### src/rtl/gpu_fb_pkg.sv
// Shared framebuffer geometry, bus widths, colour constants and arbiter bus-owner states.
package gpu_fb_pkg;

    localparam int unsigned FB_COLS  = 640;
    localparam int unsigned FB_ROWS  = 400;
    localparam int unsigned FB_WORDS = FB_COLS * FB_ROWS;
    localparam int unsigned ADDR_W   = 18;
    localparam int unsigned DATA_W   = 16;

    localparam logic [DATA_W-1:0] WHITE = 16'hFFFF;
    localparam logic [DATA_W-1:0] BLUE  = 16'h00FF;

    typedef enum logic [1:0] {
        IDLE,
        RD,
        TURN,
        WR
    } arb_state_t;

endpackage

### src/rtl/fb_sram_arbiter_if.sv
// Pixel-write, scan-out and SRAM bus bundle; slave is the arbiter's view, master the surroundings'.
interface fb_sram_arbiter_if #(
    parameter int unsigned ADDR_W = 18,
    parameter int unsigned DATA_W = 16
);

    logic              I_PIX_VALID;
    logic [ADDR_W-1:0] I_PIX_ADDR;
    logic [DATA_W-1:0] I_PIX_DATA;
    logic              O_PIX_READY;
    logic              I_VGA_READ;
    logic [ADDR_W-1:0] I_VGA_ADDR;
    logic [DATA_W-1:0] O_VGA_DATA;
    logic              O_VGA_DATA_VALID;
    logic [ADDR_W-1:0] O_SRAM_ADDR;
    logic [DATA_W-1:0] O_SRAM_DATA;
    logic [DATA_W-1:0] I_SRAM_DATA;
    logic              O_SRAM_READ;
    logic              O_SRAM_WRITE;
    logic [15:0]       O_DROP_CNT;

    modport slave (
        input  I_PIX_VALID, I_PIX_ADDR, I_PIX_DATA, I_VGA_READ, I_VGA_ADDR, I_SRAM_DATA,
        output O_PIX_READY, O_VGA_DATA, O_VGA_DATA_VALID, O_SRAM_ADDR, O_SRAM_DATA,
               O_SRAM_READ, O_SRAM_WRITE, O_DROP_CNT
    );

    modport master (
        output I_PIX_VALID, I_PIX_ADDR, I_PIX_DATA, I_VGA_READ, I_VGA_ADDR, I_SRAM_DATA,
        input  O_PIX_READY, O_VGA_DATA, O_VGA_DATA_VALID, O_SRAM_ADDR, O_SRAM_DATA,
               O_SRAM_READ, O_SRAM_WRITE, O_DROP_CNT
    );

endinterface

### src/rtl/pixel_fifo.sv
// Synchronous FIFO of {addr, data} pixel-write entries; DEPTH must be a power of two.
module pixel_fifo #(
    parameter  int unsigned DEPTH = 16,
    parameter  int unsigned WIDTH = 34,
    localparam int unsigned PtrW  = $clog2(DEPTH),
    localparam int unsigned CntW  = PtrW + 1
) (
    input  logic             I_CLK,
    input  logic             I_RST,
    input  logic             push_i,
    input  logic [WIDTH-1:0] wdata_i,
    input  logic             pop_i,
    output logic [WIDTH-1:0] rdata_o,
    output logic             full_o,
    output logic             empty_o,
    output logic [CntW-1:0]  count_o
);

    logic [WIDTH-1:0] mem_q [DEPTH];
    logic [PtrW-1:0]  wr_ptr_q;
    logic [PtrW-1:0]  rd_ptr_q;
    logic [CntW-1:0]  count_q;
    logic             do_push;
    logic             do_pop;

    assign full_o  = (count_q == CntW'(DEPTH));
    assign empty_o = (count_q == '0);
    assign do_push = push_i && !full_o;
    assign do_pop  = pop_i && !empty_o;
    assign rdata_o = mem_q[rd_ptr_q];
    assign count_o = count_q;

    // Pointers wrap naturally because DEPTH is a power of two.
    always_ff @(posedge I_CLK) begin
        if (I_RST) begin
            wr_ptr_q <= '0;
            rd_ptr_q <= '0;
            count_q  <= '0;
        end else begin
            if (do_push) wr_ptr_q <= wr_ptr_q + PtrW'(1);
            if (do_pop)  rd_ptr_q <= rd_ptr_q + PtrW'(1);
            count_q <= count_q + CntW'(do_push) - CntW'(do_pop);
        end
    end

    always_ff @(posedge I_CLK) begin
        if (do_push) mem_q[wr_ptr_q] <= wdata_i;
    end

endmodule

### src/rtl/fb_sram_arbiter.sv
// Framebuffer SRAM arbiter: VGA reads own the bus with fixed latency, queued GPU writes fill gaps.
// Define PIX_CLIP_EN to accept-but-drop pixels addressed at or beyond FB_WORDS and count them.
module fb_sram_arbiter
    import gpu_fb_pkg::*;
#(
    parameter int unsigned FIFO_DEPTH = 16,
    parameter int unsigned ADDR_W     = gpu_fb_pkg::ADDR_W,
    parameter int unsigned DATA_W     = gpu_fb_pkg::DATA_W
`ifdef PIX_CLIP_EN
    ,
    parameter int unsigned FB_WORDS   = gpu_fb_pkg::FB_WORDS
`endif
) (
    input logic              I_CLK,
    input logic              I_RST,
    fb_sram_arbiter_if.slave bus
);

    localparam int unsigned CntW  = $clog2(FIFO_DEPTH) + 1;
    localparam int unsigned FifoW = ADDR_W + DATA_W;

    arb_state_t        state_q, state_d;
    logic [ADDR_W-1:0] sram_addr_q, sram_addr_d;
    logic [DATA_W-1:0] sram_wdata_q, sram_wdata_d;
    logic              sram_read_q, sram_read_d;
    logic              sram_write_q, sram_write_d;
    logic [DATA_W-1:0] vga_data_q;
    logic              vga_valid_q;
    logic              ready_en_q;

    logic              pix_ready;
    logic              pix_accept;
    logic              fifo_push;
    logic              fifo_pop;
    logic              fifo_full;
    logic              fifo_empty;
    logic [FifoW-1:0]  fifo_rdata;
    logic [CntW-1:0]   fifo_count;

    // Ready stays low for the cycle following any reset edge.
    assign pix_ready  = ready_en_q && !fifo_full;
    assign pix_accept = bus.I_PIX_VALID && pix_ready;

`ifdef PIX_CLIP_EN
    logic        pix_in_fb;
    logic [15:0] drop_cnt_q;

    assign pix_in_fb = (32'(bus.I_PIX_ADDR) < FB_WORDS);
    assign fifo_push = pix_accept && pix_in_fb;

    always_ff @(posedge I_CLK) begin
        if (I_RST) begin
            drop_cnt_q <= '0;
        end else if (pix_accept && !pix_in_fb && (drop_cnt_q != 16'hFFFF)) begin
            drop_cnt_q <= drop_cnt_q + 16'd1;
        end
    end

    assign bus.O_DROP_CNT = drop_cnt_q;
`else
    assign fifo_push      = pix_accept;
    assign bus.O_DROP_CNT = 16'h0;
`endif

    pixel_fifo #(
        .DEPTH (FIFO_DEPTH),
        .WIDTH (FifoW)
    ) u_pixel_fifo (
        .I_CLK   (I_CLK),
        .I_RST   (I_RST),
        .push_i  (fifo_push),
        .wdata_i ({bus.I_PIX_ADDR, bus.I_PIX_DATA}),
        .pop_i   (fifo_pop),
        .rdata_o (fifo_rdata),
        .full_o  (fifo_full),
        .empty_o (fifo_empty),
        .count_o (fifo_count)
    );

    // State names the bus owner for the coming cycle; a read request always wins.
    always_comb begin
        state_d      = IDLE;
        sram_addr_d  = sram_addr_q;
        sram_wdata_d = sram_wdata_q;
        sram_read_d  = 1'b0;
        sram_write_d = 1'b0;
        fifo_pop     = 1'b0;
        if (bus.I_VGA_READ) begin
            state_d     = RD;
            sram_addr_d = bus.I_VGA_ADDR;
            sram_read_d = 1'b1;
        end else begin
            unique case (state_q)
                RD: state_d = TURN;
                IDLE, TURN, WR: begin
                    if (!fifo_empty) begin
                        state_d      = WR;
                        fifo_pop     = 1'b1;
                        sram_addr_d  = fifo_rdata[FifoW-1-:ADDR_W];
                        sram_wdata_d = fifo_rdata[DATA_W-1:0];
                        sram_write_d = 1'b1;
                    end
                end
                default: state_d = IDLE;
            endcase
        end
    end

    always_ff @(posedge I_CLK) begin
        if (I_RST) begin
            state_q      <= IDLE;
            sram_addr_q  <= '0;
            sram_wdata_q <= '0;
            sram_read_q  <= 1'b0;
            sram_write_q <= 1'b0;
            vga_data_q   <= '0;
            vga_valid_q  <= 1'b0;
            ready_en_q   <= 1'b0;
        end else begin
            state_q      <= state_d;
            sram_addr_q  <= sram_addr_d;
            sram_wdata_q <= sram_wdata_d;
            sram_read_q  <= sram_read_d;
            sram_write_q <= sram_write_d;
            vga_valid_q  <= sram_read_q;
            ready_en_q   <= 1'b1;
            if (sram_read_q) vga_data_q <= bus.I_SRAM_DATA;
        end
    end

    assign bus.O_PIX_READY      = pix_ready;
    assign bus.O_VGA_DATA       = vga_data_q;
    assign bus.O_VGA_DATA_VALID = vga_valid_q;
    assign bus.O_SRAM_ADDR      = sram_addr_q;
    assign bus.O_SRAM_DATA      = sram_wdata_q;
    assign bus.O_SRAM_READ      = sram_read_q;
    assign bus.O_SRAM_WRITE     = sram_write_q;

    a_fifo_bound: assert property (@(posedge I_CLK) disable iff (I_RST)
        fifo_count <= CntW'(FIFO_DEPTH));
    a_one_strobe: assert property (@(posedge I_CLK) disable iff (I_RST)
        !(sram_read_q && sram_write_q));

endmodule

### src/flat_wrapper.sv
// flat-port wrapper written by rule: the top's interface ports become plain ports
module fb_sram_arbiter_flat import gpu_fb_pkg::*;
#(
    parameter int unsigned FIFO_DEPTH = 16,
    parameter int unsigned ADDR_W     = gpu_fb_pkg::ADDR_W,
    parameter int unsigned DATA_W     = gpu_fb_pkg::DATA_W

)
  (I_CLK, I_RST, bus_I_PIX_VALID, bus_I_PIX_ADDR, bus_I_PIX_DATA, bus_I_VGA_READ, bus_I_VGA_ADDR, bus_I_SRAM_DATA, bus_O_PIX_READY, bus_O_VGA_DATA, bus_O_VGA_DATA_VALID, bus_O_SRAM_ADDR, bus_O_SRAM_DATA, bus_O_SRAM_READ, bus_O_SRAM_WRITE, bus_O_DROP_CNT);
  fb_sram_arbiter_if #(.ADDR_W(ADDR_W), .DATA_W(DATA_W)) bus_i ();
  input logic I_CLK;
  input logic I_RST;
  input wire logic [$bits(bus_i.I_PIX_VALID)-1:0] bus_I_PIX_VALID;
  input wire logic [$bits(bus_i.I_PIX_ADDR)-1:0] bus_I_PIX_ADDR;
  input wire logic [$bits(bus_i.I_PIX_DATA)-1:0] bus_I_PIX_DATA;
  input wire logic [$bits(bus_i.I_VGA_READ)-1:0] bus_I_VGA_READ;
  input wire logic [$bits(bus_i.I_VGA_ADDR)-1:0] bus_I_VGA_ADDR;
  input wire logic [$bits(bus_i.I_SRAM_DATA)-1:0] bus_I_SRAM_DATA;
  output wire logic [$bits(bus_i.O_PIX_READY)-1:0] bus_O_PIX_READY;
  output wire logic [$bits(bus_i.O_VGA_DATA)-1:0] bus_O_VGA_DATA;
  output wire logic [$bits(bus_i.O_VGA_DATA_VALID)-1:0] bus_O_VGA_DATA_VALID;
  output wire logic [$bits(bus_i.O_SRAM_ADDR)-1:0] bus_O_SRAM_ADDR;
  output wire logic [$bits(bus_i.O_SRAM_DATA)-1:0] bus_O_SRAM_DATA;
  output wire logic [$bits(bus_i.O_SRAM_READ)-1:0] bus_O_SRAM_READ;
  output wire logic [$bits(bus_i.O_SRAM_WRITE)-1:0] bus_O_SRAM_WRITE;
  output wire logic [$bits(bus_i.O_DROP_CNT)-1:0] bus_O_DROP_CNT;
  assign bus_i.I_PIX_VALID = bus_I_PIX_VALID;
  assign bus_i.I_PIX_ADDR = bus_I_PIX_ADDR;
  assign bus_i.I_PIX_DATA = bus_I_PIX_DATA;
  assign bus_i.I_VGA_READ = bus_I_VGA_READ;
  assign bus_i.I_VGA_ADDR = bus_I_VGA_ADDR;
  assign bus_i.I_SRAM_DATA = bus_I_SRAM_DATA;
  assign bus_O_PIX_READY = bus_i.O_PIX_READY;
  assign bus_O_VGA_DATA = bus_i.O_VGA_DATA;
  assign bus_O_VGA_DATA_VALID = bus_i.O_VGA_DATA_VALID;
  assign bus_O_SRAM_ADDR = bus_i.O_SRAM_ADDR;
  assign bus_O_SRAM_DATA = bus_i.O_SRAM_DATA;
  assign bus_O_SRAM_READ = bus_i.O_SRAM_READ;
  assign bus_O_SRAM_WRITE = bus_i.O_SRAM_WRITE;
  assign bus_O_DROP_CNT = bus_i.O_DROP_CNT;
  fb_sram_arbiter #(.FIFO_DEPTH(FIFO_DEPTH), .ADDR_W(ADDR_W), .DATA_W(DATA_W)) u_core (.I_CLK(I_CLK), .I_RST(I_RST), .bus(bus_i));
endmodule
### config.mk
export PLATFORM = ihp-sg13g2
export DESIGN_NAME = fb_sram_arbiter_flat
export DESIGN_NICKNAME = d
export VERILOG_FILES = /design/src/rtl/gpu_fb_pkg.sv /design/src/rtl/fb_sram_arbiter_if.sv /design/src/rtl/pixel_fifo.sv /design/src/rtl/fb_sram_arbiter.sv /design/src/flat_wrapper.sv
export SDC_FILE = /design/constraint.sdc
export NUM_CORES = 1
export LEC_CHECK = 0
export ABC_AREA = 1
export BUFFER_PORTS_ARGS = -buffer_cell sg13g2_buf_4
export CORE_ASPECT_RATIO = 0.75
export CORE_MARGIN = 20
export CORE_UTILIZATION = 50
export CTS_BUF_LIST = sg13g2_buf_4 sg13g2_buf_8
export CTS_CLUSTER_DIAMETER = 150
export CTS_CLUSTER_SIZE = 5
export DETAILED_ROUTE_END_ITERATION = 6
export GPL_ROUTABILITY_DRIVEN = 0
export PLACE_DENSITY = 0.7
export SLEW_MARGIN = 20
export SYNTH_ARGS = -nofsm -noshare
export SYNTH_HDL_FRONTEND = slang
export SYNTH_SLANG_ARGS = --single-unit
### constraint.sdc
create_clock -name I_CLK -period 2.6 [get_ports I_CLK]
set_input_delay 0.13 -clock I_CLK [delete_from_list [all_inputs] [get_ports I_CLK]]
set_output_delay 0.13 -clock I_CLK [all_outputs]
set_load 0.02 [all_outputs]
### ihp-sg13g2_excerpts/config.mk
# From ihp-sg13g2/config.mk (excerpt)
# A value set with ?= is a default, which the design's own settings replace.
export DONT_USE_CELLS += \
sg13g2_lgcp_1 \
sg13g2_sighold \
sg13g2_slgcp_1 \
sg13g2_dfrbp_2
export CORE_MARGIN ?= 17.5
export PLACE_DENSITY ?= 0.65
export MIN_ROUTING_LAYER    ?= Metal2
export MAX_ROUTING_LAYER    ?= Metal5
### ihp-sg13g2_excerpts/tech.lef
# From ihp-sg13g2/lef/sg13g2_tech.lef (excerpt)
LAYER Metal2
  TYPE ROUTING ;
  DIRECTION VERTICAL ;
  PITCH 0.48 ;
  WIDTH 0.20 ;
END Metal2
LAYER Metal3
  TYPE ROUTING ;
  DIRECTION HORIZONTAL ;
  PITCH 0.42 ;
  WIDTH 0.20 ;
END Metal3
LAYER Metal4
  TYPE ROUTING ;
  DIRECTION VERTICAL ;
  PITCH 0.48 ;
  WIDTH 0.20 ;
END Metal4
LAYER Metal5
  TYPE ROUTING ;
  DIRECTION HORIZONTAL ;
  PITCH 0.42 ;
  WIDTH 0.20 ;
END Metal5
# From ihp-sg13g2/lef/sg13g2_stdcell.lef (excerpt)
SITE CoreSite
  CLASS CORE ;
  SIZE 0.48 BY 3.78 ;
END CoreSite
### ihp-sg13g2_excerpts/setRC.tcl
# From ihp-sg13g2/setRC.tcl (excerpt)
# kohm/um and pF/um, for estimates until the routed wires are extracted.
set_layer_rc -layer Metal2 -resistance 2.53519E-03 -capacitance 1.69121E-04
set_layer_rc -layer Metal3 -resistance 1.54329E-03 -capacitance 1.82832E-04
set_layer_rc -layer Metal4 -resistance 6.31424E-04 -capacitance 1.66454E-04
set_layer_rc -layer Metal5 -resistance 6.84051E-04 -capacitance 8.57431E-05
set_wire_rc -signal -resistance 2.07259E-03 -capacitance 1.73072E-04
set_wire_rc -clock -resistance 2.48603E-03 -capacitance 1.44812E-04
### ihp-sg13g2_excerpts/cells.lib
/* Excerpt of the cell library that the flow read, with its values unchanged. Cells: for some kinds
   of gate, the type with the most instances after synthesis of run 1. It also covers part of the
   worst setup path after synthesis of run 1. Delay tables are given for some arcs of that path, cut
   to the rows and columns near its slews and loads. Other cells, attributes and tables are omitted.
   */
/* ihp-sg13g2/lib/sg13g2_stdcell_typ_1p20V_25C.lib */
library (sg13g2_stdcell_typ_1p20V_25C) {
  delay_model : table_lookup;
  capacitive_load_unit (1,pf);
  leakage_power_unit : "1pW";
  time_unit : "1ns";
  voltage_unit : "1V";
  nom_temperature : 25;
  nom_voltage : 1.2;
  operating_conditions (sg13g2_stdcell_typ_1p20V_25C) {
    process : 1;
    temperature : 25;
    voltage : 1.2;
  }
  lu_table_template (TIMING_DELAY_7x7ds1) {
    variable_1 : input_net_transition;
    variable_2 : total_output_net_capacitance;
  }
  cell (sg13g2_buf_8) {
    area : 23.5872;
    pin (X) {
      direction : "output";
      function : "A";
      timing () {
        related_pin : "A";
        timing_sense : positive_unate;
        timing_type : combinational;
        cell_rise (TIMING_DELAY_7x7ds1) {
          index_1 ("0.0186, 0.0966, 0.174");
          index_2 ("0.001, 0.1872");
          values ( \
            "0.0558704, 0.128711", \
            "0.0936785, 0.167695", \
            "0.118276, 0.194256" \
          );
        }
        cell_fall (TIMING_DELAY_7x7ds1) {
          index_1 ("0.0186, 0.0966");
          index_2 ("0.001, 0.1872, 0.312");
          values ( \
            "0.0630408, 0.128584, 0.164302", \
            "0.100198, 0.166951, 0.202729" \
          );
        }
      }
    }
    pin (A) {
      direction : "input";
      capacitance : 0.00856578;
    }
  }
  cell (sg13g2_dfrbpq_1) {
    area : 48.9888;
    cell_leakage_power : 510.516;
    pin (Q) {
      direction : "output";
      function : "IQ";
      timing () {
        related_pin : "CLK";
        timing_sense : non_unate;
        timing_type : rising_edge;
        cell_fall (TIMING_DELAY_7x7ds1) {
          index_1 ("0.0186, 0.0966");
          index_2 ("0.001, 0.0234");
          values ( \
            "0.154285, 0.209118", \
            "0.191894, 0.246853" \
          );
        }
      }
    }
    pin (CLK) {
      direction : "input";
      capacitance : 0.00276968;
    }
    pin (D) {
      direction : "input";
      capacitance : 0.00141962;
    }
    pin (RESET_B) {
      direction : "input";
      capacitance : 0.00508666;
    }
    ff (IQ,IQN) {
      clear : "RESET_B'";
      clocked_on : "CLK";
      next_state : "D";
    }
  }
  cell (sg13g2_nand2_1) {
    area : 7.2576;
    cell_leakage_power : 81.2456;
    pin (Y) {
      direction : "output";
      function : "!(A*B)";
    }
    pin (A) {
      direction : "input";
      capacitance : 0.00288593;
    }
    pin (B) {
      direction : "input";
      capacitance : 0.00297812;
    }
  }
  cell (sg13g2_nand2_2) {
    area : 10.8864;
    pin (Y) {
      direction : "output";
      function : "!(A*B)";
      timing () {
        related_pin : "A";
        timing_sense : negative_unate;
        timing_type : combinational;
        cell_rise (TIMING_DELAY_7x7ds1) {
          index_1 ("0.0966, 0.174");
          index_2 ("0.001, 0.0468, 0.078");
          values ( \
            "0.0389719, 0.129352, 0.17423", \
            "0.0479238, 0.162963, 0.213153" \
          );
        }
      }
    }
    pin (A) {
      direction : "input";
      capacitance : 0.00559162;
    }
    pin (B) {
      direction : "input";
      capacitance : 0.00571313;
    }
  }
  cell (sg13g2_nand4_1) {
    area : 10.8864;
    pin (Y) {
      direction : "output";
      function : "!(A*B*C*D)";
      timing () {
        related_pin : "A";
        timing_sense : negative_unate;
        timing_type : combinational;
        cell_fall (TIMING_DELAY_7x7ds1) {
          index_1 ("0.0186, 0.0966");
          index_2 ("0.001, 0.0234");
          values ( \
            "0.0571422, 0.23621", \
            "0.0832838, 0.269501" \
          );
        }
      }
    }
    pin (A) {
      direction : "input";
      capacitance : 0.00287103;
    }
    pin (B) {
      direction : "input";
      capacitance : 0.00301034;
    }
    pin (C) {
      direction : "input";
      capacitance : 0.00302907;
    }
    pin (D) {
      direction : "input";
      capacitance : 0.00299934;
    }
  }
  cell (sg13g2_nor2_2) {
    area : 10.8864;
    pin (Y) {
      direction : "output";
      function : "!(A+B)";
      timing () {
        related_pin : "A";
        timing_sense : negative_unate;
        timing_type : combinational;
        cell_rise (TIMING_DELAY_7x7ds1) {
          index_1 ("0.0186, 0.0966, 0.174");
          index_2 ("0.001, 0.0234, 0.039");
          values ( \
            "0.0393946, 0.106203, 0.15156", \
            "0.0627281, 0.136898, 0.183051", \
            "0.0745904, 0.16073, 0.209575" \
          );
        }
      }
    }
    pin (A) {
      direction : "input";
      capacitance : 0.00580332;
    }
    pin (B) {
      direction : "input";
      capacitance : 0.00560432;
    }
  }
  cell (sg13g2_o21ai_1) {
    area : 9.072;
    cell_leakage_power : 126.64;
    pin (Y) {
      direction : "output";
      function : "!((A1+A2)*B1)";
    }
    pin (A1) {
      direction : "input";
      capacitance : 0.00337155;
    }
    pin (A2) {
      direction : "input";
      capacitance : 0.0033406;
    }
    pin (B1) {
      direction : "input";
      capacitance : 0.00320963;
    }
  }
  cell (sg13g2_xnor2_1) {
    area : 14.5152;
    pin (Y) {
      direction : "output";
      function : "!(A^B)";
      timing () {
        related_pin : "A";
        timing_sense : non_unate;
        timing_type : combinational;
        cell_fall (TIMING_DELAY_7x7ds1) {
          index_1 ("0.0186, 0.0966");
          index_2 ("0.001, 0.0234");
          values ( \
            "0.0484446, 0.143705", \
            "0.0771565, 0.180533" \
          );
        }
      }
    }
    pin (A) {
      direction : "input";
      capacitance : 0.00562179;
    }
    pin (B) {
      direction : "input";
      capacitance : 0.00508831;
    }
  }
}
-- After elaboration in Yosys (flattened, before gate mapping)
Memories as Yosys holds them, arrays and structs flattened. A register that Yosys moved wholly into a read port is not among the register bits.
Cells that the tools add are included.
W data, S select, Z words.
- multiplexer cells: 15
- reduce and logical (&&, ||, !) cells: 13
- equality and inequality tests: 5
- $add $sub $neg: 4
- bitwise gates (word level): 2
- operators with widths (operator ; count):
    $mux W18 ; 3
    $add A4 B1 Y4 const B ; 2
    $mux W1 ; 8
    $mux W4 ; 2
    $add A5 B1 Y5 ; 1
    $eq A5 B5 Y1 const B ; 1
    $logic_not A5 Y1 ; 1
    $sub A5 B1 Y5 ; 1
    $eq A2 B2 Y1 const B ; 2
    $logic_and A1 B1 Y1 ; 4
    $pmux W2 S2 ; 1
    $reduce_and A3 Y1 ; 1
    $reduce_or A3 Y1 ; 1
    $eq A2 B1 Y1 const B ; 1
    $logic_not A1 Y1 ; 2
    $logic_not A2 Y1 ; 1
    $mux W2 ; 1
    $ne A2 B2 Y1 const B ; 1
    $not A1 Y1 ; 2
    $reduce_and A2 Y1 ; 1
    $reduce_bool A2 Y1 ; 1
    $reduce_or A2 Y1 ; 1
- RAM bits: 544
- bits in registers: 69
- memories: 1
- output and inout bits: 70
- input port bits: 72
- word-level logic and storage cells: 52
- memories (memory ; depth ; bits a word ; read ports ; clocked after memory_dff ; write ports ; RTL line ; text):
    u_core.u_pixel_fifo.mem_q ; 16 ; 34 ; 1 ; 1 ; 1 ; pixel_fifo.sv:19 ; logic [WIDTH-1:0] mem_q [DEPTH];

-- Longest topological paths before layout
Gate-level depths: netlist of run 1.
- depth in word-level cells: 7
- mapped depth: 14
- depth with buffers taken out: 11

-- Cells and area by module
Synthesis of run 1 repeated with hierarchy kept, for this count alone.
- cells, all modules: 3504
- area total of the unflattened synthesis: 54991.7 um^2
- modules (own cells, without submodules) (module ; instances ; cells each ; area an instance (um^2) ; sequential area each (um^2)):
    pixel_fifo ; 1 ; 3119 ; 49731.7 ; 27482.7
    fb_sram_arbiter ; 1 ; 385 ; 5259.9 ; 2743.4

-- Worst setup path after synthesis of run 1
OpenSTA, ideal clock, no wires.
- path type: register -> register
- start: reg u_core.u_pixel_fifo.count_q[2] (netlist: u_core.u_pixel_fifo.count_o[2])
- end: reg u_core.u_pixel_fifo.count_q[4] (netlist: u_core.u_pixel_fifo.count_o[4])
- required time: 2.482 ns
- path slack: 1.395 ns
- cell stages (with the launch flop): 15
- data arrival time: 1.087 ns
- path through: dfrbpq_1 buf_8 nor2_2 nand3_1 nand3_1 buf_2 buf_8 xnor2_1 nor2b_2 nand4_1 nand2_2 nand2_2 nand2_1 nand2_2 nor2b_2
- word-level cells in the longest chain between the ends: 7
- RTL lines (what ; RTL line ; text):
    start: declaration ; pixel_fifo.sv:22 ; logic [CntW-1:0] count_q;
    start signal: assignment ; pixel_fifo.sv:42 ; count_q <= count_q + CntW'(do_push) - CntW'(do_pop);
    $eq A5 B5 Y1 ; pixel_fifo.sv:26 ; assign full_o = (count_q == CntW'(DEPTH));
    $logic_not A1 Y1 ; pixel_fifo.sv:28, fb_sram_arbiter.sv:41 ;
    $logic_and A1 B1 Y1 ; fb_sram_arbiter.sv:41 ; assign pix_ready = ready_en_q && !fifo_full;
    $logic_and A1 B1 Y1 ; fb_sram_arbiter.sv:42 ; assign pix_accept = bus.I_PIX_VALID && pix_ready;
    $logic_and A1 B1 Y1 ; pixel_fifo.sv:28 ; assign do_push = push_i && !full_o;
    $add A5 B1 Y5 ; pixel_fifo.sv:42 ;
    $sub A5 B1 Y5 (*) ; pixel_fifo.sv:42 ;
Every way passes the cells marked *; elsewhere a longest branch is shown, timed or not.
A chain may end at the register's enable or synchronous reset.

-- Worst setup path after layout of run 1
- start: reg u_core.u_pixel_fifo.count_q[1] (netlist: u_core.u_pixel_fifo.count_o[1])
- end: mem u_core.u_pixel_fifo.mem_q[12][32]
- word-level cells in the longest chain between the ends: 7
- RTL lines (what ; RTL line ; text):
    $eq A5 B5 Y1 (*) ; pixel_fifo.sv:26 ;
    $logic_not A1 Y1 (*) ; pixel_fifo.sv:28, fb_sram_arbiter.sv:41 ;
    $logic_and A1 B1 Y1 ; fb_sram_arbiter.sv:41 ;
    $logic_and A1 B1 Y1 ; fb_sram_arbiter.sv:42 ;
    $logic_and A1 B1 Y1 (*) ; pixel_fifo.sv:28 ;
    $mux W1 (*) ; pixel_fifo.sv:47 ; if (do_push) mem_q[wr_ptr_q] <= wdata_i;
    $mux W1 (implied by the code) (*) ; pixel_fifo.sv:47 ;
    end: declaration ; pixel_fifo.sv:19 ;
Marks and branches as above.

-- Use of the excerpt's cells after synthesis of run 1
- cells by type (cell type ; count ; area of all instances (um^2)):
    o21ai_1 ; 709 ; 6432.0
    dfrbpq_1 ; 617 ; 30226.1
    nand2_1 ; 564 ; 4093.3
    buf_8 ; 28 ; 660.4
    nand2_2 ; 4 ; 43.5
    xnor2_1 ; 3 ; 43.5
    nand4_1 ; 1 ; 10.9
    nor2_2 ; 1 ; 10.9
    other types (26) ; 1396 ; 12041.3
    total ; 3323 ; 53562.0

-- Slew, load and delay along the worst setup path after synthesis of run 1
OpenSTA, ideal clock, no wires.
- path type: register -> register
- launch clock arrival: 0.0000 ns
- arcs (cell type ; pins ; transitions ; input slew (ns) ; load capacitance (pF) ; cell delay (ns) ; output arrival (ns)):
    dfrbpq_1 ; CLK->Q ; rise->fall ; 0.0000 ; 0.0084 ; 0.1635 ; 0.1635
    buf_8 ; A->X ; fall->fall ; 0.0358 ; 0.0170 ; 0.0769 ; 0.2404
    nor2_2 ; A->Y ; fall->rise ; 0.0226 ; 0.0058 ; 0.0551 ; 0.2954
    nand3_1 ; A->Y ; rise->fall ; 0.0432 ; 0.0054 ; 0.0794 ; 0.3748
    nand3_1 ; A->Y ; fall->rise ; 0.0742 ; 0.0027 ; 0.0482 ; 0.4230
    buf_2 ; A->X ; rise->rise ; 0.0362 ; 0.0116 ; 0.0809 ; 0.5039
    buf_8 ; A->X ; rise->rise ; 0.0363 ; 0.0383 ; 0.0791 ; 0.5830
    xnor2_1 ; A->Y ; rise->fall ; 0.0331 ; 0.0055 ; 0.0733 ; 0.6563
    nor2b_2 ; A->Y ; fall->rise ; 0.0539 ; 0.0125 ; 0.0758 ; 0.7321
    nand4_1 ; A->Y ; rise->fall ; 0.0743 ; 0.0083 ; 0.1362 ; 0.8683
    nand2_2 ; A->Y ; fall->rise ; 0.1331 ; 0.0086 ; 0.0601 ; 0.9284
    nand2_2 ; A->Y ; rise->fall ; 0.0484 ; 0.0028 ; 0.0401 ; 0.9686
    nand2_1 ; A->Y ; fall->rise ; 0.0272 ; 0.0057 ; 0.0390 ; 1.0075
    nand2_2 ; A->Y ; rise->fall ; 0.0384 ; 0.0055 ; 0.0435 ; 1.0510
    nor2b_2 ; A->Y ; fall->rise ; 0.0327 ; 0.0014 ; 0.0357 ; 1.0867
- data arrival time: 1.0867 ns
- required time: 2.4821 ns
- path slack: 1.3954 ns

==> results.md, run 1 <==
- Yosys reg bits: just over 600
- Post-Route Setup TNS: 0 ns
- Clock slew at reported path FFs: around 0.03 ns
- Max-cap viol count: 0
- All-Layer GR Usage: 0.110
- Outcome: finished, violations left
- Netlist cell types: 34
- Fmax: ~0.52 GHz
- First drt pass iteration count: 5
- Worst setup SP type: flop
- Compound-Gate Fraction of Synth Area: 0.176
- Vias per cell: 5.59
- CP Cell Sequence: nor2_2 -> nand3_1 -> nand3_1 -> buf_1 -> nor2b_1 -> nand2_1 -> buf_1 -> buf_1 -> o21ai_1
- Hold WC Path Type: in2reg
- Largest family of logic cells by synthesized area: compound AO/OA/AOI/OAI gates
- DIE HEIGHT: ~320 um
- Critical path's largest stage delay: between 0.3 and 0.4 ns
- Worst rel slew slack: 0.837
- Worst slew pin tran: ~0.41 ns
- Leakage: approximately 2900 nW
- Core Area: roughly 110,000 um^2
- Die area: between 100,000 and 150,000 um^2
- Nature of the critical path endpoint: flop
- Antenna viol nets, final: 0
- Metal3 routed WL: 59.2 mm
- Starting density of the core: 0.507
- DRT Metal2 WL: ~54 mm
- Fin. max-slew vios: 0
- Largest net degree at the start of global routing: 17
- DIE WIDTH: about 420 um
- H-tree depth: 5
- Drt wl/cell: 26.0 um
- Worst-case clock buffer depth: 4
- Sequential fraction of the synthesis area: 0.564
- Cell family contributing the most delay on the critical path: simple AND/OR/NAND/NOR gates
- Hold_sp: bus_I_PIX_VALID
- Hold slack: 0.0548 ns
- Part of the cycle the worst path needs: 0.739
- Crit path max-delay cell type: nand2_1
- Metal4 usage: 0.000535
- PwrDens: between 300 and 400 nW/um^2
- Final-report setup violation count: 0
- Multiplexer area fraction after synthesis: 0.000677
- Metal4 routed WL: 2.49 mm
- Period minus WS final: about 1.9 ns
- Critical Path AT: about 2.2 ns
- Simple logic cell fraction of the synthesized area: 0.172
- CTS tree: done
- Final core utilization: 0.617
- GR Layer Usage Metal2: 0.234
- Failing checks: fanout limit
- Max-fanout violation count: 1
- Latest clock arrival within the worst-skew pair: about 0.42 ns
- Setup crit start: u_core.u_pixel_fifo.count_o[1]
- CTS resizes: 0
- Required time of the critical path: about 2.9 ns
- Final Power: 25.5 mW
- Row count: 74
- Post-synth top flop: dfrbpq_1
- Initial drt markers: around 1.2k
- Metal3 Usage GRT: 0.206
- Max IR drop VDD: 8.52 mV
- Share of cells above drive strength 1: 0.0780
- Port bufs: about 130
- CTS buffer count: 173
- Vias: between 20k and 25k
- DR DRC count: 0
- Global-route wire length before repair: between 150 and 200 mm
- I/O Pins: ~140
- # nets final: between 4k and 5k
- Synthesized-area fraction occupied by xor and xnor cells: 0.00163
- Synth Cell Area: between 50,000 and 60,000 um^2
- Num Clock Sinks: 617
- Final hold violation count: 0
- CTS Root Buffer Type: buf_8
- Area grow syn2layout: 21.8%
- Final WL: 115 mm
- Vias in the first global route: 25.5k
- Ant diodes: 0
- Post-DP HPWL: just under 90 mm
- CP dominant cell by count: buf_1
- RSZ-0062 raised after global routing: no
- Buffers plus inverters on the worst setup path: 3
- Post-Syn Instances: between 3k and 4k
- Ys Warns: 1
- WS Path Type: reg2reg
- Reg2reg start: u_core.u_pixel_fifo.count_o[1]
- Crit path max fanout: 8
- Skew final: 0.0112 ns
- Initial antenna violation count: 0
- Well tap count: 0
- GRT Max-Usage Layer: Metal2
- Global route overflow: 0
- Post-synthesis area per instance: approximately 16 um^2
==> worst reg2reg max path, stage by stage, from the launching register on <==
cell and delay (ns):
dfrbpq_1 0.25, nor2_2 0.06, nand3_1 0.05, nand3_1 0.16, buf_1 0.19, nor2b_1 0.10
nand2_1 0.33, buf_1 0.30, buf_1 0.21, o21ai_1 0.13
==> logic make-up after synthesis <==
logic type / after synthesis
flip-flops: 617
AO/OA/AOI/OAI: 1027
multiplexers: 2
buffers and inverters: 539
XOR/XNOR: 6
AND/OR/NAND/NOR: 1130
other: 2
==> state kept, by name, indices dropped and copies added (netlist names), named ones only <==
| register | count |
|---|---|
| u_core.bus.O_VGA_DATA_VALID | 1 |
| u_core.bus.O_SRAM_READ | 1 |
| u_core.state_q | 2 |
| u_core.bus.O_SRAM_WRITE | 1 |
| u_core.ready_en_q | 1 |
| u_core.bus.O_SRAM_DATA | 16 |
| u_core.u_pixel_fifo.count_o | 5 |
| u_core.u_pixel_fifo.wr_ptr_q | 4 |
| u_core.u_pixel_fifo.rd_ptr_q | 4 |
| u_core.u_pixel_fifo.mem_q | 544 |
| u_core.bus.O_VGA_DATA | 16 |
| u_core.bus.O_SRAM_ADDR | 18 |
==> routing by layer <==
layer,part of all wire,up-vias
Metal1,-,13100
Metal2,0.47,11300
Metal3,0.51,427
Metal4,0.022,8
Metal5,0.00042,-
==> worst paths after layout <==
kind | to | slack, ns | cells past startpoint
min reg2reg | u_core.u_pixel_fifo.rd_ptr_q[3] | 0.28 | 1
max | u_core.u_pixel_fifo.mem_q[12][32] | 0.68 | 9
max reg2reg | u_core.u_pixel_fifo.mem_q[12][32] | 0.68 | 9
min | u_core.u_pixel_fifo.wr_ptr_q[0] | 0.05 | 5
==> synthesized netlist by cell type (2+ instances only) <==
master | n | area, um^2
buf_8 | 28 | 660
a221oi_1 | 8 | 116
a21oi_1 | 279 | 2530
o21ai_1 | 709 | 6430
nand2b_1 | 190 | 1720
and2_1 | 4 | 36.3
nand2_1 | 564 | 4090
nand2_2 | 4 | 43.5
nor2b_1 | 9 | 81.6
buf_1 | 127 | 922
dfrbpq_1 | 617 | 30200
buf_2 | 118 | 1070
nor2_1 | 77 | 559
a22oi_1 | 24 | 260
buf_4 | 49 | 711
inv_1 | 215 | 1170
nand3_1 | 235 | 2130
a21o_1 | 7 | 88.9
xnor2_1 | 3 | 43.5
mux2_1 | 2 | 36.3
nand3b_1 | 10 | 127
or3_1 | 13 | 165
xor2_1 | 3 | 43.5
nor3_1 | 16 | 145
nor2b_2 | 3 | 38.1
==> report_power, final <==
group          total [mW]  internal, mW  switching [mW]
clock network        7.92          5.02            2.90
logic                3.17          1.23            1.94
registers            14.4          14.1           0.355
total                25.5          20.3            5.19
==> stage by stage <==
| stage | instance area [um^2] | std cells | setup slack, ns |
|---|---|---|---|
| floorplan | 58100 | 3954 | 1.40 |
| global placement | 60000 | 4204 | 0.769 |
| detailed placement | 60000 | 4204 | 0.733 |
| CTS | 65200 | 4446 | 0.700 |
| global route | 65200 | 4446 | 0.540 |
| finish | 65200 | 4446 | 0.678 |
==> repair_timing <==
action                                  CTS  global route
endpoints found under the hold margin   118             0
endpoints found under the setup margin    0             0
hold buffers                             64             0
setup buffers                             0             0
==> area by class of cell <==
cell class	instances	area (um^2)
tie cells	633	4590
fillers	5516	40400
clock buffers	178	4200
flip-flops and latches	617	30200
inverters	217	1200
repair buffers	636	6250
multi-input cells	2165	18800
==> cell usage in the layout (no fill, tap or decap), drive strengths merged <==
| cell type | count |
|---|---|
| dlygate4sd3 | 64 |
| nor2b | 12 |
| inv | 217 |
| nand4 | 1 |
| xnor2 | 3 |
| o21ai | 709 |
| a21oi | 279 |
| and3 | 1 |
| tiehi | 617 |
| nand2 | 568 |
| dfrbpq | 617 |
| a21o | 7 |
| or4 | 1 |
| xor2 | 3 |
| nand3 | 235 |
| a221oi | 8 |
| tielo | 16 |
| mux2 | 2 |
| nor2 | 78 |
| nand3b | 10 |
| buf | 750 |
| and2 | 4 |
| a22oi | 24 |
| nor3 | 17 |
| or3 | 13 |
| nand2b | 190 |
No activity file was read; power rests on OpenSTA's default activity.
==> inputs of run 2 (changes only) <==
==> constraint.sdc (replaced) <==
create_clock -name I_CLK -period 2 [get_ports I_CLK]
set_input_delay 0.1 -clock I_CLK [delete_from_list [all_inputs] [get_ports I_CLK]]
set_output_delay 0.1 -clock I_CLK [all_outputs]
set_load 0.02 [all_outputs]
==> results.md, run 2 (synthesized netlist as in run 1, its figures left out) <==
- Vias per cell: 5.57 (-0.29%)
- Crit path max fanout: 8 (unchanged)
- Failing checks: fanout limit
- Max IR drop VDD: 16.9 mV (+98%)
- PwrDens: 506 nW/um^2 (+29%)
- Drt wl/cell: 25.8 um (-0.73%)
- Num Clock Sinks: 617 (unchanged)
- Global-route wire length before repair: 175 mm (-0.12%)
- Required time of the critical path: 2.28 ns (-0.60 ns)
- I/O Pins: 142 (unchanged)
- Final Power: 33.2 mW (+30%)
- Antenna viol nets, final: 0 (unchanged)
- Metal3 routed WL: 59.7 mm (+0.97%)
- Post-Route Setup TNS: 0 ns (unchanged)
- Setup crit end: u_core.bus.O_SRAM_DATA[15]
- Core Area: 106,000 um^2 (unchanged)
- Metal3 Usage GRT: 0.209 (+0.00221)
- Port bufs: 125 (unchanged)
- Final hold violation count: 0 (unchanged)
- Fmax: 0.544 GHz (+4.5%)
- DR DRC count: 0 (unchanged)
- Metal4 usage: 0.000850 (+0.000315)
- H-tree depth: 5 (unchanged)
- CTS resizes: 0 (unchanged)
- GR Layer Usage Metal2: 0.229 (-0.00510)
- Post-DP HPWL: 86.3 mm (-1.6%)
- Final core utilization: 0.622 (+0.00433)
- Ant diodes: 0 (unchanged)
- Final-report setup violation count: 0 (unchanged)
- RSZ-0062 raised after global routing: no
- GRT Max-Usage Layer: Metal2
- Row count: 74 (unchanged)
- Clock slew at reported path FFs: 0.03 ns (about the same)
- First drt pass iteration count: 5 (unchanged)
- All-Layer GR Usage: 0.109 (-0.000429)
- Latest clock arrival within the worst-skew pair: 0.42 ns (about the same)
- DP Area: 60,400 um^2 (+0.76%)
- Well tap count: 0 (unchanged)
- Fill count: 5,421 (-1.7%)
- Hold WC Path Type: in2reg
- Worst rel slew slack: 0.838 (about the same)
- Nature of the critical path endpoint: flop
- Starting density of the core: 0.507 (unchanged)
- # nets final: 4,531 (+0.35%)
- Largest net degree at the start of global routing: 17 (unchanged)
- Skew final: 0.0160 ns (+0.00474 ns)
- CTS tree: done
- Period minus WS final: 1.84 ns (-0.0829 ns)
- Reg-to-reg endpoint: u_core.bus.O_SRAM_DATA[15]
- Final WL: 115 mm (-0.37%)
- Worst-case clock buffer depth: 4 (unchanged)
- Die area: 135,000 um^2 (unchanged)
- Worst setup SP type: flop
- Most common cell after layout, fill and taps aside: o21ai_1
- Vias in the first global route: 25.5k (-0.18%)
- Share of cells above drive strength 1: 0.0941 (+0.0161)
- Part of the cycle the worst path needs: 0.919 (+0.180)
- Top reg by flops: u_core.u_pixel_fifo.mem_q
- Final Cell Area: 65,700 um^2 (+0.70%)
- Worst slew pin tran: 0.407 ns (-0.000828 ns)
- Max-cap viol count: 0 (unchanged)
- Reg2reg setup slack: 0.16 ns (-0.52 ns)
- Hold slack: 0.0426 ns (-0.0122 ns)
- Vias: 24.9k (+0.064%)
- DIE WIDTH: 418 um (unchanged)
- Post-CTS setup buffer count: 0 (unchanged)
- WS Path Type: reg2reg
- DRT Metal2 WL: 52.6 mm (-2.2%)
- Global route overflow: 0 (unchanged)
- Area grow syn2layout: 22.6%
- Max-fanout violation count: 1 (unchanged)
- Most frequent cells in the layout: o21ai_1 (709), dfrbpq_1 (617), tiehi (617), nand2_1 (564), buf_1 (357)
- CTS Root Buffer Type: buf_8
- R2R cell count: 9 (unchanged)
- Initial drt markers: 969 (-16%)
- Fin. max-slew vios: 0 (unchanged)
- Outcome: finished, violations left
- DIE HEIGHT: 323 um (unchanged)
- Initial antenna violation count: 0 (unchanged)
- Critical Path AT: 2.12 ns (-0.08 ns)
- Max reg flops: 544 (unchanged)
- Metal4 routed WL: 2.56 mm (+2.9%)
- Leakage: 2880 nW (about the same)
- CTS buffer count: 173 (unchanged)
## run 2: cell count changes in the layout (fill, tap and decap cells not counted)
cell   change
buf_1     -57
buf_4     +17
buf_2     +48
buf_8      +8
## run 2: layout make-up
cell class              instances  area (um^2)  share of cell area
flip-flops and latches        617        30200               0.460
multi-input cells            2165        18800               0.286
repair buffers                652         6700               0.102
tie cells                     633         4590              0.0699
clock buffers                 178         4200              0.0639
inverters                     217         1200              0.0182
## run 2: metrics by stage
stage               std cells  worst slack, ns
finish                   4462            0.161
global route             4462           0.0104
floorplan                3954            0.795
global placement         4220            0.242
CTS                      4462            0.160
detailed placement       4220            0.204
## run 2: per-layer routing
| metal | vias up | share of wire |
|---|---|---|
| Metal5 | - | 0.0012 |
| Metal1 | 13200 | - |
| Metal4 | 10 | 0.022 |
| Metal3 | 411 | 0.52 |
| Metal2 | 11300 | 0.46 |
## run 2: worst min-delay path by stage
stage / from / to / slack [ns] / cells after the start
after floorplan: bus_I_PIX_DATA[13] / u_core.u_pixel_fifo.mem_q[15][13] / 0.20 / 2
final: bus_I_PIX_DATA[2] / u_core.u_pixel_fifo.mem_q[5][2] / 0.04 / 3
after detailed placement: bus_I_VGA_READ / u_core.state_q[1] / 0.27 / 2
after global placement: bus_I_VGA_READ / u_core.state_q[1] / 0.27 / 2
after global routing: bus_I_PIX_DATA[10] / u_core.u_pixel_fifo.mem_q[10][10] / 0.02 / 3
after CTS: bus_I_PIX_DATA[2] / u_core.u_pixel_fifo.mem_q[15][2] / 0.004 / 3
## run 2: timing repair
| item | CTS | global route |
|---|---|---|
| hold buffers | 64 | 0 |
| endpoints found under the hold margin | 117 | 0 |
| setup endpoints to repair | 0 | 0 |
## run 2: power by group
group / internal [mW] / total (mW) / switching, mW
Sequential: 18.3 / 18.7 / 0.427
Clock: 6.53 / 10.3 / 3.76
Combinational: 1.67 / 4.23 / 2.56
## run 2: critical path, cell delays in order, from the launching register on
cell      delay (ns)
dfrbpq_1        0.26
buf_1           0.26
buf_1           0.28
nand3_1         0.15
nand3_1         0.08
nand3_1         0.22
a21oi_1         0.20
buf_1           0.14
a21oi_1         0.04
nor2_1          0.06
==> inputs of run 3 (changes only) <==
--- a/config.mk
+++ b/config.mk
@@ -15,7 +15,7 @@
 export CTS_CLUSTER_SIZE = 5
 export DETAILED_ROUTE_END_ITERATION = 6
 export GPL_ROUTABILITY_DRIVEN = 0
-export PLACE_DENSITY = 0.7
+export PLACE_DENSITY = 0.72
 export SLEW_MARGIN = 20
 export SYNTH_ARGS = -nofsm -noshare
 export SYNTH_HDL_FRONTEND = slang
==> constraint.sdc (replaced) <==
create_clock -name I_CLK -period 1.5 [get_ports I_CLK]
set_input_delay 0.075 -clock I_CLK [delete_from_list [all_inputs] [get_ports I_CLK]]
set_output_delay 0.075 -clock I_CLK [all_outputs]
set_load 0.02 [all_outputs]
==> results.md, run 3 (synthesized netlist as in run 1, its figures left out) <==
- Well tap count: 0 (unchanged)
- Num Clock Sinks: 617 (unchanged)
- Ant diodes: 0 (unchanged)
- DIE WIDTH: 418 um (unchanged)
- Worst Slack Setup Final: 0.0408 ns (-0.120 ns)
- Skew final: 0.0126 ns (-0.00339 ns)
- DIE HEIGHT: 323 um (unchanged)
- Worst rel slew slack: 0.876 (+0.0378)
- Row count: 74 (unchanged)
- Hold_sp: bus_I_PIX_ADDR[13]
- Max IR drop VDD: 25.6 mV (+52%)
- Reg2reg setup slack: 0.04 ns (-0.12 ns)
- Failing checks: fanout limit
- CTS Root Buffer Type: buf_8
- I/O Pins: 142 (unchanged)
- Most common cell after layout, fill and taps aside: o21ai_1
- Final WL: 122 mm (+5.9%)
- PwrDens: 663 nW/um^2 (+31%)
- Vias: 25.4k (+2.3%)
- Worst slew pin tran: 0.312 ns (-0.0948 ns)
- WHS Endpoint: u_core.u_pixel_fifo.mem_q[15][29]
- Final-report setup violation count: 0 (unchanged)
- WHS Path Cells: 3 (unchanged)
- Max-fanout violation count: 1 (unchanged)
- First drt pass iteration count: 4 (-1)
- Clock slew at reported path FFs: 0.03 ns (about the same)
- CTS tree: done
- Drt wl/cell: 26.9 um (+4.3%)
- Part of the cycle the worst path needs: 0.973 (+0.0533)
- Nature of the critical path endpoint: flop
- Port bufs: 125 (unchanged)
- Core Area: 106,000 um^2 (unchanged)
- Vias per cell: 5.61 (+0.69%)
- All-Layer GR Usage: 0.115 (+0.00578)
- Max reg flops: 544 (unchanged)
- Critical Path AT: 1.74 ns (-0.38 ns)
- Final hold violation count: 0 (unchanged)
- Global route overflow: 0 (unchanged)
- Post-Route Setup TNS: 0 ns (unchanged)
- Top reg by flops: u_core.u_pixel_fifo.mem_q
- R2R cell count: 10 (+1)
- DR DRC count: 0 (unchanged)
- Worst setup SP type: flop
- Max-cap viol count: 0 (unchanged)
- Starting density of the core: 0.507 (unchanged)
- Period minus WS final: 1.46 ns (-0.380 ns)
- Reg2reg start: u_core.u_pixel_fifo.count_o[2]
- CTS buffer count: 173 (unchanged)
- Fill count: 5,341 (-1.5%)
- Required time of the critical path: 1.78 ns (-0.50 ns)
- H-tree depth: 5 (unchanged)
- Antenna viol nets, final: 0 (unchanged)
- Leakage: 2790 nW (-3.1%)
- Reg-to-reg endpoint: u_core.u_pixel_fifo.mem_q[15][15]
- Most frequent cells in the layout: o21ai_1 (709), tiehi (617), dfrbpq_1 (611), nand2_1 (553), a21oi_1 (277)
- Initial antenna violation count: 0 (unchanged)
- WS Path Type: reg2reg
- Latest clock arrival within the worst-skew pair: 0.42 ns (about the same)
- RSZ-0062 raised after global routing: yes
- Setup crit start: u_core.u_pixel_fifo.count_o[2]
- Initial drt markers: 1,238 (+28%)
- Die area: 135,000 um^2 (unchanged)
- Worst-case clock buffer depth: 4 (unchanged)
- # nets final: 4,601 (+1.5%)
- Dpl ws: -0.0758 ns (-0.279 ns)
- Crit path max fanout: 8 (unchanged)
- Share of cells above drive strength 1: 0.132 (+0.0383)
- Fin. max-slew vios: 0 (unchanged)
- Hold WC Path Type: in2reg
- Largest net degree at the start of global routing: 17 (unchanged)
- Global-route wire length before repair: 183 mm (+4.5%)
- Outcome: finished, violations left
- Area grow syn2layout: 26.2%
- Post-DP HPWL: 91.1 mm (+5.6%)
- Vias in the first global route: 25.9k (+1.6%)
- Fmax: 0.685 GHz (+26%)
run 3: cell types whose count changed in the layout (fill, tap and decap cells not counted), moves of 2 or more:
cell / previous run / this run
nor2b_2: 3 / 5
buf_2: 71 / 126
dfrbpq_2: 0 / 6
dlygate4sd3_1: 64 / 68
buf_8: 189 / 241
buf_4: 149 / 197
nand2_2: 4 / 15
nor2b_1: 9 / 7
nand2_1: 564 / 553
dfrbpq_1: 617 / 611
a21oi_2: 0 / 2
a21oi_1: 279 / 277
buf_1: 357 / 268
run 3: how the worst max path moves through the flow:
stage / endpoint / cells past startpoint
global placement: u_core.u_pixel_fifo.mem_q[10][25] / 10
detailed placement: u_core.bus.O_SRAM_ADDR[1] / 10
finish: u_core.u_pixel_fifo.mem_q[15][15] / 10
global route: u_core.u_pixel_fifo.mem_q[15][15] / 10
CTS: u_core.u_pixel_fifo.mem_q[10][18] / 10
floorplan: u_core.u_pixel_fifo.count_o[4] / 14
run 3: final cells by class:
cell class / instances / area [um^2] / area share
inverter: 217 / 1200 / 0.0177
timing repair buffer: 722 / 8540 / 0.126
tie: 633 / 4590 / 0.0680
sequential: 617 / 30200 / 0.447
clock buffer: 178 / 4200 / 0.0621
multi-input combinational: 2165 / 18800 / 0.279
run 3: through the flow:
step	total power [mW]	instance area (um^2)	std cells	util	hold WS, ns
finish	44.8	67600	4532	0.640	0.0412
global route	46.3	67600	4532	0.640	0.0304
CTS	44.6	67000	4518	0.634	0.00176
detailed placement	30.9	61700	4273	0.584	0.236
global placement	30.8	61700	4272	0.584	0.239
floorplan	28.6	58100	3954	-	0.174
run 3: timing repair:
item | in CTS | in global routing
setup buffers | 0 | 13
resized for setup | 12 | 113
hold buffers | 67 | 1
endpoints found under the hold margin | 158 | 1
pin swaps | 0 | 19
endpoints found under the setup margin | 45 | 402
run 3: per-layer routing:
metal | vias to the layer above | GRT usage | wire (um)
Metal5 | - | 0 | 53
Metal4 | 4 | 0.00217 | 3340
Metal3 | 531 | 0.216 | 61900
Metal2 | 11600 | 0.245 | 56500
Metal1 | 13300 | - | -
run 3: where the power goes:
group	internal [mW]	total [mW]	switching, mW
registers	24.4	25.0	0.629
logic	2.53	6.05	3.52
clock network	8.70	13.7	5.04
total	35.6	44.8	9.19
run 3: worst max-delay path, stage by stage (launching register included):
cell and delay [ns]:
dfrbpq_2 0.20, nor2_2 0.05, nand3_1 0.05, nand3_1 0.12, buf_8 0.12, buf_2 0.09
nor3_2 0.16, buf_4 0.22, buf_2 0.17, nor2_1 0.06, a21oi_1 0.08
